[config.mk]
export PLATFORM = ihp-sg13g2
export DESIGN_NAME = recovery_sequencer
export DESIGN_NICKNAME = d
export VERILOG_FILES = /design/src/rtl/recovery_sequencer_pkg.sv /design/src/rtl/recovery_sequencer.sv
export SDC_FILE = /design/constraint.sdc
export NUM_CORES = 1
export LEC_CHECK = 0
export BUFFER_PORTS_ARGS = -buffer_cell sg13g2_buf_2
export CORE_AREA = 20 20 285 288
export DETAILED_ROUTE_END_ITERATION = 8
export DIE_AREA = 0 0 305 308
export PLACE_DENSITY_LB_ADDON = 0.08
export SLEW_MARGIN = 40
export SYNTH_ARGS = -nofsm -noshare
export SYNTH_HDL_FRONTEND = slang
export SYNTH_SLANG_ARGS = --single-unit
export TNS_END_PERCENT = 20
[constraint.sdc]
create_clock -name clock_i -period 1.1 [get_ports clock_i]
set_input_delay 0.055 -clock clock_i [delete_from_list [all_inputs] [get_ports clock_i]]
set_output_delay 0.055 -clock clock_i [all_outputs]
set_load 0.03 [all_outputs]
[src/rtl/recovery_sequencer_pkg.sv]
`default_nettype none
// ============================================================================
// recovery_sequencer_pkg : shared sizes, FSM state type and map-table packet
// Revision 1.0
// ============================================================================
package recovery_sequencer_pkg;

    localparam int SYS_XLEN                = 32;
    localparam int SYS_PHYS_REG_ADDR_WIDTH = 6;
    localparam int SYS_ARCH_REGS           = 32;
    localparam int SYS_REC_LANES           = 4;

    typedef enum logic [2:0] {
        REC_IDLE     = 3'd0,
        REC_SQUASH   = 3'd1,
        REC_RESTORE  = 3'd2,
        REC_DRAIN    = 3'd3,
        REC_REDIRECT = 3'd4,
        REC_HALTED   = 3'd5
    } REC_STATE;

    typedef struct packed {
        logic                                               en;
        logic [$clog2(SYS_ARCH_REGS)-1:0]                   base;
        logic [SYS_REC_LANES*SYS_PHYS_REG_ADDR_WIDTH-1:0]   data;
    } MT_RESTORE_PACKET;

endpackage
`default_nettype wire

[src/rtl/recovery_sequencer.sv]
`default_nettype none
// ============================================================================
// recovery_sequencer : squash -> chunked map-table restore -> SQ drain -> redirect
// Revision 1.0
// ============================================================================
module recovery_sequencer
    import recovery_sequencer_pkg::*;
#(
    parameter int ARCH_REGS = SYS_ARCH_REGS,
    parameter int PREG_W    = SYS_PHYS_REG_ADDR_WIDTH,
    parameter int LANES     = SYS_REC_LANES,
    parameter int XLEN      = SYS_XLEN
) (
    input  logic                          clock_i,
    input  logic                          reset_i,
    input  logic                          rec_req_i,
    input  logic [XLEN-1:0]               rec_pc_i,
    input  logic [ARCH_REGS*PREG_W-1:0]   ckpt_tbl_i,
    input  logic                          halt_in_i,
    input  logic                          sq_drain_busy_i,
    output logic                          squash_o,
    output logic                          stall_dispatch_o,
    output logic                          mt_wr_en_o,
    output logic [$clog2(ARCH_REGS)-1:0]  mt_wr_base_o,
    output logic [LANES*PREG_W-1:0]       mt_wr_data_o,
    output logic                          redirect_valid_o,
    output logic [XLEN-1:0]               redirect_pc_o,
    output logic                          busy_o,
    output logic                          halted_o
);

    localparam int CHUNKS = ARCH_REGS / LANES;
    localparam int CNT_W  = (CHUNKS > 1) ? $clog2(CHUNKS) : 1;
    localparam int IDX_W  = $clog2(ARCH_REGS);
    localparam logic [CNT_W-1:0] LAST_CHUNK = CNT_W'(CHUNKS - 1);

    REC_STATE                     state_q;
    logic [CNT_W-1:0]             cnt_q;
    logic [XLEN-1:0]              snap_pc_q;
    logic [ARCH_REGS*PREG_W-1:0]  snap_tbl_q;
    logic                         squash_q;
    logic                         stall_q;
    logic                         mt_wr_en_q;
    logic [IDX_W-1:0]             mt_wr_base_q;
    logic [LANES*PREG_W-1:0]      mt_wr_data_q;
    logic                         redirect_valid_q;
    logic [XLEN-1:0]              redirect_pc_q;
    logic                         busy_q;
    logic                         halted_q;

    logic [CNT_W-1:0]             cnt_d;
    logic [IDX_W-1:0]             base_d;
    logic [LANES*PREG_W-1:0]      chunk_d;

    // Chunk presented on the next cycle: 0 when leaving SQUASH, else counter+1.
    // Entries are contiguous in the snapshot, so a chunk is a single slice.
    always_comb begin
        cnt_d   = (state_q == REC_RESTORE) ? cnt_q + 1'b1 : '0;
        base_d  = IDX_W'(int'(cnt_d) * LANES);
        chunk_d = snap_tbl_q[int'(base_d) * PREG_W +: LANES * PREG_W];
    end

    always_ff @(posedge clock_i) begin
        if (reset_i) begin
            state_q          <= REC_IDLE;
            cnt_q            <= '0;
            snap_pc_q        <= '0;
            snap_tbl_q       <= '0;
            squash_q         <= 1'b0;
            stall_q          <= 1'b0;
            mt_wr_en_q       <= 1'b0;
            mt_wr_base_q     <= '0;
            mt_wr_data_q     <= '0;
            redirect_valid_q <= 1'b0;
            redirect_pc_q    <= '0;
            busy_q           <= 1'b0;
            halted_q         <= 1'b0;
        end else begin
            squash_q         <= 1'b0;
            redirect_valid_q <= 1'b0;
            case (state_q)
                REC_IDLE: begin
                    // A recovery outranks a same-cycle halt.
                    if (rec_req_i) begin
                        snap_pc_q  <= rec_pc_i;
                        snap_tbl_q <= ckpt_tbl_i;
                        state_q    <= REC_SQUASH;
                        squash_q   <= 1'b1;
                        stall_q    <= 1'b1;
                        busy_q     <= 1'b1;
                    end else if (halt_in_i) begin
                        state_q    <= REC_HALTED;
                        stall_q    <= 1'b1;
                        halted_q   <= 1'b1;
                    end
                end
                REC_SQUASH: begin
                    state_q      <= REC_RESTORE;
                    cnt_q        <= '0;
                    mt_wr_en_q   <= 1'b1;
                    mt_wr_base_q <= base_d;
                    mt_wr_data_q <= chunk_d;
                end
                REC_RESTORE: begin
                    if (cnt_q == LAST_CHUNK) begin
                        state_q      <= REC_DRAIN;
                        cnt_q        <= '0;
                        mt_wr_en_q   <= 1'b0;
                        mt_wr_base_q <= '0;
                        mt_wr_data_q <= '0;
                    end else begin
                        cnt_q        <= cnt_d;
                        mt_wr_base_q <= base_d;
                        mt_wr_data_q <= chunk_d;
                    end
                end
                REC_DRAIN: begin
                    if (!sq_drain_busy_i) begin
                        state_q          <= REC_REDIRECT;
                        redirect_valid_q <= 1'b1;
                        redirect_pc_q    <= snap_pc_q;
                    end
                end
                REC_REDIRECT: begin
                    state_q <= REC_IDLE;
                    stall_q <= 1'b0;
                    busy_q  <= 1'b0;
                end
                REC_HALTED: begin
                    state_q <= REC_HALTED;
                end
                default: begin
                    state_q <= REC_IDLE;
                    stall_q <= 1'b0;
                    busy_q  <= 1'b0;
                end
            endcase
        end
    end

    assign squash_o         = squash_q;
    assign stall_dispatch_o = stall_q;
    assign mt_wr_en_o       = mt_wr_en_q;
    assign mt_wr_base_o     = mt_wr_base_q;
    assign mt_wr_data_o     = mt_wr_data_q;
    assign redirect_valid_o = redirect_valid_q;
    assign redirect_pc_o    = redirect_pc_q;
    assign busy_o           = busy_q;
    assign halted_o         = halted_q;

endmodule
`default_nettype wire

## Word-level counts from Yosys, hierarchy flattened

Cells that the tools add are included.

- Add/sub/neg operators: 1
- $mul: 1
- Div/mod/pow operators: 0
- $lt $le $gt $ge: 0
- Equal/unequal tests: 9
- Shift operators: 1
- Multiplexer cells: 21
- Bitwise gates (word level): 5
- Reductions and logical operators: 12

Operator list:

| kind | count |
|---|---|
| $shiftx A192 B9 Y24 | 1 |
| $pmux W24 S2 | 1 |
| $mux W24 | 1 |
| $mux W3 | 6 |
| $pmux W3 S5 | 1 |
| $pmux W5 S2 | 1 |
| $reduce_and A2 Y1 | 5 |
| $eq A3 B2 Y1 const B | 2 |
| $eq A3 B3 Y1 const B | 2 |
| $mux W1 | 6 |
| $pmux W1 S2 | 3 |
| $pmux W3 S2 | 1 |
| $reduce_and A3 Y1 | 2 |
| $mul A3 B2 Y5 const B | 1 |
| $mux W5 | 1 |
| $not A1 Y1 | 5 |
| $ne A2 B2 Y1 const B | 2 |
| $reduce_or A2 Y1 | 2 |
| $reduce_or A4 Y1 | 1 |
| $add A3 B1 Y3 const B | 1 |
| $eq A3 B1 Y1 const B | 1 |
| $logic_not A3 Y1 | 1 |
| $ne A3 B3 Y1 const B | 1 |
| $ne A2 B1 Y1 const B | 1 |
| $reduce_bool A2 Y1 | 1 |

- Bits in registers: 297
- Latch bits: 0
- Memory bits (writable): 0
- ROM bits: 0
- Word-level logic and storage cells: 63
- Memories: 0

## Depth between registers and ports, before layout

Gate-level depths: netlist of the first run.

- Word-level depth: 6
- Gate-level depth with buffers: 9

## Worst setup path after synthesis of the first run

Ideal clock, no wire load.

- Path kind: register to register
- From: register cnt_q[0]
- To: register mt_wr_data_q[10] (netlist: mt_wr_data_o[10])
- Setup time: 117 ps
- Arrival: 1,144 ps
- Path slack: -161 ps
- Stages on the path, launching flop included: 8
- Path buffers: 2
- Path through: dfrbpq_1 -> buf_8 -> nand2_1 -> xor2_1 -> buf_2 -> mux2_1 -> a21oi_1 -> a21o_1

- Longest elaborated chain between the ends: 6
- Elaborated cells between the ends (all ways): 7
- Those cells by class: add/sub (1); mul (1); eq/ne (1); shift (1); mux (3)

RTL lines:

| what | RTL line | source |
|---|---|---|
| start, declared | recovery_sequencer.sv:38 | `logic [CNT_W-1:0] cnt_q;` |
| start signal, assigned | recovery_sequencer.sv:112 | `cnt_q <= cnt_d;` |
| $add A3 B1 Y3 | recovery_sequencer.sv:58 | `cnt_d = (state_q == REC_RESTORE) ? cnt_q + 1'b1 : '0;` |
| $mux W3 | recovery_sequencer.sv:58 |  |
| $mul A3 B2 Y5 | recovery_sequencer.sv:60 | `chunk_d = snap_tbl_q[int'(base_d) * PREG_W +: LANES * PREG_W];` |
| $shiftx A192 B9 Y24 | recovery_sequencer.sv:60 |  |
| $mux W24 | recovery_sequencer.sv:105 | `if (cnt_q == LAST_CHUNK) begin` |
| $pmux W24 S2 * | recovery_sequencer.sv:81 | `case (state_q)` |
| end signal, assigned | recovery_sequencer.sv:102 | `mt_wr_data_q <= chunk_d;` |
| end signal, assigned | recovery_sequencer.sv:114 | `mt_wr_data_q <= chunk_d;` |
| end, declared | recovery_sequencer.sv:45 | `logic [LANES*PREG_W-1:0] mt_wr_data_q;` |

Mark *: on every way between the ends. The rest lies on a longest branch, timed or not.
A chain may end at the register's enable or synchronous reset.

## Worst setup path after layout of the first run

- From: register cnt_q[0]
- To: register mt_wr_data_q[4] (netlist: mt_wr_data_o[4])

The elaborated chain is that of the path after synthesis.

==> key figures, run 1 <==
GRT
  – Largest net degree at the start of global routing: 9
  – Total congestion overflow: 0
  – Initial antenna violation count: 0
  – Gr usage total: approximately 10%
  – First-pass GRT wire length: 111,000 um
  – Number of global-route vias before repair: between 15,000 and 20,000

Pwr
  – Switching pwr: roughly 10000 uW
  – VDD IR-drop max: 16.8 mV
  – Switch share: approximately 26%
  – P_int: between 20,000 and 30,000 uW
  – Clk pwr share: between 20% and 30%
  – Gate power share: between 30% and 40%
  – Leakage: ~2.1 uW
  – Pwr per Cell Area: between 900 and 1000 mW/mm2
  – Reg power frac: 46.3%

Cells and area
  – P&R area growth vs syn: 53.4%
  – Fin cells: 2,714
  – Share of cells above drive strength 1: 23.3%
  – Final net count: 2,941
  – # diodes: 0
  – Final core occ: between 50% and 60%
  – Most frequent cells in the layout: nand2_1, buf_2, tiehi
  – Finished Cell Area: just over 0.04 mm2
  – Most common cell after layout, fill and taps aside: nand2_1

Detailed routing
  – DRC Markers: 0
  – Via count: around 15,000
  – DR vias/cell: 5.35
  – Routed Antenna Nets: 0
  – Wire per inst: between 20 and 30 um
  – Metal3 wire len: between 30,000 and 40,000 um
  – Iter 0 DRT Violations: 816
  – Metal4 Wirelength: 2000 um
  – DRT Pass-1 Iters: 5
  – DRT Wirelength: approximately 76,000 um
  – Metal2 wire length: 39,200 um

CTS
  – CTS tree: built
  – CTS Root Buffer Type: buf_8
  – CTS Sinks: ~290
  – Clock buffer count from CTS: 46
  – CTS H-tree depth: 3
  – Worst-Skew Late Latency: about 0.32 ns
  – Max Root-Sink Buffers: 3
  – Clock transition at path regs: around 0.030 ns

STA
  – Final hold vios: 0
  – Worst-margin pin slew: about 0.32 ns
  – Endpoints failing setup: about 220
  – Final worst slack: -0.290 ns
  – Fin. max-slew vios: 0
  – Setup Skew: roughly 0.014 ns
  – Max-fanout violation count: 0
  – RSZ-0062 raised after global routing: true
  – Tcrit/Tclk final: 126%
  – Post-layout min period: 1.39 ns
  – Worst rel slew slack: roughly 87%
  – Fmax: about 0.7 GHz

Floorplan
  – Die Area: 0.0939 mm2
  – Io pins: between 200 and 300
  – CORE AREA: around 0.070 mm2
  – Die span in y: roughly 310 um
  – Starting Density: a little under two fifths
  – Chip width: around 310 um
  – Standard-cell row count: 70
  – Tap Count: 0

Synth
  – Post-synth top area share: 54.0%
  – Synth Instances: 1,629
  – Number of synthesized register bits: 292
  – Post-Syn Area: between 0.02 and 0.03 mm2
  – Post-synth top area cell: dfrbpq_1
  – Register area share after synthesis: between 50 and 60%
  – Area contributors post-synth: dfrbpq_1, nand2_1, a21oi_1
  – Netlist cell types: 34
  – Syn avg cell area: 16.3 um2
  – Synth warnings: 1

Worst setup path
  – CP Launch Type: flop
  – Worst path slowest cell: nand4_1
  – Critical Path Sink Type: flop
  – CP Buf/Inv Count: 3
  – Critical Path Fanout Max: 8
  – CP most frequent cell: buf_1
  – Critical path arrival: between 1.5 and 2 ns
  – Worst path depth: 8
  – CP delay by family, top: simple AND/OR/NAND/NOR gates
  – Worst-case reg-to-reg path depth: 8
  – Reg2reg start: cnt_q[0]
  – Worst endpoint required time: 1.29 ns
  – Crit Path Class: flop to flop
  – R2r endpoint: mt_wr_data_o[4]
  – Crit-path cells: buf_8 -> buf_1 -> nor3_2 -> and2_2 -> buf_1 -> a21oi_2 -> nand4_1 -> a21o_1
  – End of the critical path: mt_wr_data_o[4]
  – Flop-to-flop setup slack: -0.29 ns
  – Critical Path Source: cnt_q[0]
  – Max incr delay on CP: between 0.2 and 0.3 ns

Placed design
  – Post-Place Cell Area: between 0.03 and 0.04 mm2
  – Dpl cells: ~2,400
  – Post-DP HPWL: 59,400 um
  – Placer Congestion: approximately 0.55
  – Port Buf Inserts: a little under 300

Outcome
  – Failing checks: negative setup slack
  – Status: finished, violations left

Worst hold path
  – Worst hold path class: input pin to flop
  – Hold depth: 5

Run
  – Max-cap violations: 0
## repair_timing
item	4_1_cts	5_1_grt
hold endpoints to repair	226	0
cloned	0	0
setup endpoints to repair	282	279
pin swaps	66	25
hold buffers	226	0
setup buffers	24	9
gates resized for setup	76	94
## cells in the mapped netlist
cell type  count
xnor2_1        1
nor3_1         3
inv_2          2
dfrbpq_1     292
a21oi_1      303
nand4_1      110
inv_1         14
nor2b_1        2
buf_4         13
or2_1          2
or3_1          1
and3_1        24
nor3_2         1
tiehi          1
nand3_1       26
nor4_1         1
buf_2         58
nor2_2         1
nor2b_2        1
nor2_1        14
tielo          1
and2_1        27
nand3b_1       1
buf_1         66
a221oi_1      24
xor2_1         2
mux2_1        24
o21ai_1       21
nand2b_1       9
a22oi_1       14
buf_8         23
nand2_1      521
nand2_2        1
a21o_1        25
## area by class of cell
class	count	area, um2
timing repair buffer	903	11500
clock inverter	1	10.9
multi-input combinational	1159	10500
tie	294	2130
inverter	16	94.3
fill	3752	29400
sequential	292	14300
clock buffer	49	2030
## worst reg2reg max path, stage delays in order, from the launching register on
cell	delay (ns)
dfrbpq_2	0.22
buf_8	0.09
buf_1	0.08
nor3_2	0.05
and2_2	0.15
buf_1	0.14
a21oi_2	0.09
nand4_1	0.29
a21o_1	0.17
## worst min-delay path by stage
stage,from,to
after global placement,ckpt_tbl_i[174],snap_tbl_q[174]
after global routing,reset_i,state_q[1]
after detailed placement,ckpt_tbl_i[134],snap_tbl_q[134]
after floorplan,rec_pc_i[0],snap_pc_q[0]
final,reset_i,state_q[1]
after CTS,reset_i,state_q[1]
## stage by stage
step | worst slack [ns] | total power (uW) | TNS (ns) | hold slack, ns
2_1_floorplan | -0.0666 | 23200 | -1.43 | 0.161
3_3_place_gp | -0.346 | 27800 | -42.24 | 0.223
3_5_place_dp | -0.371 | 28000 | -49.38 | 0.226
4_1_cts | -0.267 | 38100 | -29.97 | 0.0173
5_1_grt | -0.370 | 40500 | -43.51 | 0.0371
6_report | -0.290 | 38800 | -19.90 | 0.0498
## flip-flops by register name, summed over array words and instances, names as in the netlist
signal	count
halted_o	1
state_q	3
squash_o	1
busy_o	1
stall_dispatch_o	1
snap_pc_q	32
mt_wr_data_o	24
redirect_valid_o	1
snap_tbl_q	192
mt_wr_en_o	1
cnt_q	2
redirect_pc_o	32
mt_wr_base_o	1
## power by group through the flow
stage / Combinational [uW] / Clock, uW / Sequential, uW
3_3_place_gp: 9720 / 0 / 18100
4_1_cts: 10900 / 9190 / 18000
5_1_grt: 12800 / 9580 / 18100
6_report: 11700 / 9100 / 18000
2_1_floorplan: 5320 / 0 / 17900
3_5_place_dp: 9860 / 0 / 18100
## cell families after synthesis
kind of cell           after synthesis  synth area share, %
AO/OA/AOI/OAI                      387                 14.2
XOR/XNOR                             3                0.164
buffers and inverters              176                 6.90
flip-flops                         292                 54.0
multiplexers                        24                 1.64
other                                2               0.0548
AND/OR/NAND/NOR                    745                 23.0
## layer usage
layer   GRT usage [%]  share of wire (%)  vias to the layer above
Metal1              -                  -                     7710
Metal2           24.9                 52                     6541
Metal3           16.9                 45                      257
Metal4          0.357                2.6                        3
Metal5              0              0.016                        -
No activity file was read; power rests on OpenSTA's default activity.
==> run 2: changes to the inputs <==
--- a/config.mk
+++ b/config.mk
@@ -9,6 +9,7 @@
 export CORE_AREA = 20 20 285 288
 export DETAILED_ROUTE_END_ITERATION = 8
 export DIE_AREA = 0 0 305 308
+export HOLD_SLACK_MARGIN = 0.03
 export PLACE_DENSITY_LB_ADDON = 0.08
 export SLEW_MARGIN = 40
 export SYNTH_ARGS = -nofsm -noshare
==> constraint.sdc (replaced) <==
create_clock -name clock_i -period 1.15 [get_ports clock_i]
set_input_delay 0.1725 -clock clock_i [delete_from_list [all_inputs] [get_ports clock_i]]
set_output_delay 0.1725 -clock clock_i [all_outputs]
set_load 0.03 [all_outputs]
==> key figures, run 2 (synthesis gave the netlist of run 1 again) <==
CTS
  – Worst-Skew Late Latency: 0.32 ns (about the same)
  – CTS Root Buffer Type: buf_8
  – Clock transition at path regs: 0.03 ns (about the same)
  – CTS H-tree depth: 3 (unchanged)
  – Clock buffer count from CTS: 46 (unchanged)
  – CTS tree: built
  – CTS Sinks: 292 (unchanged)
  – Max Root-Sink Buffers: 3 (unchanged)

Detailed routing
  – DR vias/cell: 5.37 (+0.48%)
  – Wire per inst: 27.7 um (-0.41%)
  – DRC Markers: 0 (unchanged)
  – Via count: 14,575 (+0.44%)
  – DRT Pass-1 Iters: 5 (unchanged)
  – DRT Wirelength: 75,200 um (-0.44%)
  – Iter 0 DRT Violations: 808 (-0.98%)
  – Routed Antenna Nets: 0 (unchanged)

Placed design
  – Placer Congestion: 0.550 (-0.38%)
  – Port Buf Inserts: 293 (unchanged)
  – Post-DP HPWL: 58,600 um (-1.3%)
  – Worst slack, placed: -0.418 ns (-0.0472 ns)
  – Dpl cells: 2,395 (-0.62%)

Floorplan
  – Chip width: 305 um (unchanged)
  – Die span in y: 308 um (unchanged)
  – Die Area: 0.0939 mm2 (unchanged)
  – Tap Count: 0 (unchanged)
  – Io pins: 296 (unchanged)
  – CORE AREA: 0.0700 mm2 (unchanged)
  – Starting Density: 37.8% (unchanged)
  – Standard-cell row count: 70 (unchanged)

Cells and area
  – Fin cells: 2,713 (-0.037%)
  – Max reg flops: 192 (unchanged)
  – Share of cells above drive strength 1: 27.1% (+3.8 points)
  – Most frequent cells in the layout: nand2_1, buf_2, tiehi
  – Final core occ: 58.9% (+0.86 points)
  – # diodes: 0 (unchanged)
  – P&R area growth vs syn: 55.7%
  – Largest Register: snap_tbl_q
  – Most common cell after layout, fill and taps aside: nand2_1
  – Final net count: 2,940 (-0.034%)

STA
  – Fmax: 0.692 GHz (-3.8%)
  – Endpoints failing setup: 224 (+0.45%)
  – Post-layout min period: 1.44 ns (+0.0543 ns)
  – Max-fanout violation count: 0 (unchanged)
  – Worst rel slew slack: 89.7% (+2.5 points)
  – Worst-margin pin slew: 0.258 ns (-0.0635 ns)
  – RSZ-0062 raised after global routing: true
  – Setup Skew: 0.00853 ns (-0.00545 ns)
  – Tcrit/Tclk final: 126% (-0.77 points)
  – Final worst slack: -0.294 ns (-0.00429 ns)
  – Setup TNS: -15.91 ns (+3.99 ns)
  – Fin. max-slew vios: 0 (unchanged)
  – Final hold vios: 0 (unchanged)

Pwr
  – Pwr per Cell Area: 923 mW/mm2 (-3.4%)
  – VDD IR-drop max: 23.0 mV (+37%)
  – Leakage: 2.13 uW (-0.99%)
  – Overall power: 38,100 uW (-2.0%)

Worst hold path
  – Worst hold path class: input pin to flop
  – Hold_sp: rec_pc_i[31]
  – Hold EP: snap_pc_q[31]
  – Hold depth: 3 (-2)

GRT
  – First-pass GRT wire length: 110,000 um (-0.51%)
  – Number of global-route vias before repair: 15,138 (-1.4%)
  – Total congestion overflow: 0 (unchanged)
  – Gr usage total: 10.2% (-0.099 points)
  – Initial antenna violation count: 0 (unchanged)
  – Largest net degree at the start of global routing: 9 (unchanged)

Worst setup path
  – CP Launch Type: flop
  – Reg2reg start: cnt_q[1]
  – Worst endpoint required time: 1.35 ns (+0.06 ns)
  – Worst path slowest cell: nand4_1
  – Critical Path Sink Type: flop
  – Crit Path Class: flop to flop
  – Crit-path cells: buf_2 -> buf_2 -> or3_1 -> nand4_1 -> buf_4 -> buf_8 -> a21oi_2 -> nand4_1 -> a21o_1
  – Worst-case reg-to-reg path depth: 9 (+1)
  – Max incr delay on CP: 0.24 ns (-0.05 ns)
  – R2r endpoint: mt_wr_data_o[6]
  – Critical Path Fanout Max: 6 (-2)
  – Critical path arrival: 1.64 ns (+0.06 ns)
  – Flop-to-flop setup slack: -0.29 ns (about the same)

Outcome
  – Status: finished, violations left
  – Failing checks: negative setup slack

Run
  – Max-cap violations: 0 (unchanged)
==> run 2: layout make-up <==
cell class / instances / area (um2)
fill: 3715 / 28800
sequential: 292 / 14300
timing repair buffer: 902 / 11700
multi-input combinational: 1159 / 10900
tie: 294 / 2130
clock buffer: 49 / 2030
inverter: 16 / 94.3
clock inverter: 1 / 10.9
==> run 2: power breakdown <==
group | total (uW) | switching [uW] | internal (uW)
Clock | 8700 | 3080 | 5620
Sequential | 17100 | 780 | 16400
Combinational | 12200 | 5930 | 6280
==> run 2: worst max path at each step <==
stage                       end  cells past startpoint      from  slack, ns
2_1_floorplan  mt_wr_data_o[10]                      7  cnt_q[0]      -0.02
3_3_place_gp   mt_wr_data_o[12]                      8  cnt_q[0]      -0.40
3_5_place_dp   mt_wr_data_o[12]                      8  cnt_q[1]      -0.42
4_1_cts         mt_wr_data_o[6]                      8  cnt_q[1]      -0.21
5_1_grt         mt_wr_data_o[6]                      9  cnt_q[1]      -0.33
6_report        mt_wr_data_o[6]                      9  cnt_q[1]      -0.29
==> run 2: stage by stage <==
step	hold slack [ns]	area, um2
after global placement	0.279	33400
after floorplan	0.273	28600
after CTS	0.0304	40300
after global routing	0.0309	41200
final	0.0643	41200
after detailed placement	0.283	33400
==> run 2: routing by layer <==
| metal | vias to the layer above | wire [um] | global-route usage, % |
|---|---|---|---|
| Metal5 | - | 20 | 0 |
| Metal2 | 6556 | 39700 | 25.4 |
| Metal4 | 4 | 2090 | 0.0596 |
| Metal1 | 7699 | - | - |
| Metal3 | 316 | 33400 | 16.3 |
==> run 2: repair_timing <==
| action | CTS | global route |
|---|---|---|
| setup endpoints to repair | 277 | 288 |
| hold endpoints to repair | 207 | 7 |
| pin swaps | 103 | 45 |
| hold buffers | 207 | 7 |
| setup buffers | 42 | 17 |
| resized for setup | 191 | 123 |
| gates cloned | 0 | 0 |
==> run 2: worst max-delay path, delay by kind of cell (launching register included) <==
family	cells	cell delay, ns
flip-flops	1	0.21
AND/OR/NAND/NOR	3	0.49
buffers and inverters	4	0.40
AO/OA/AOI/OAI	2	0.23
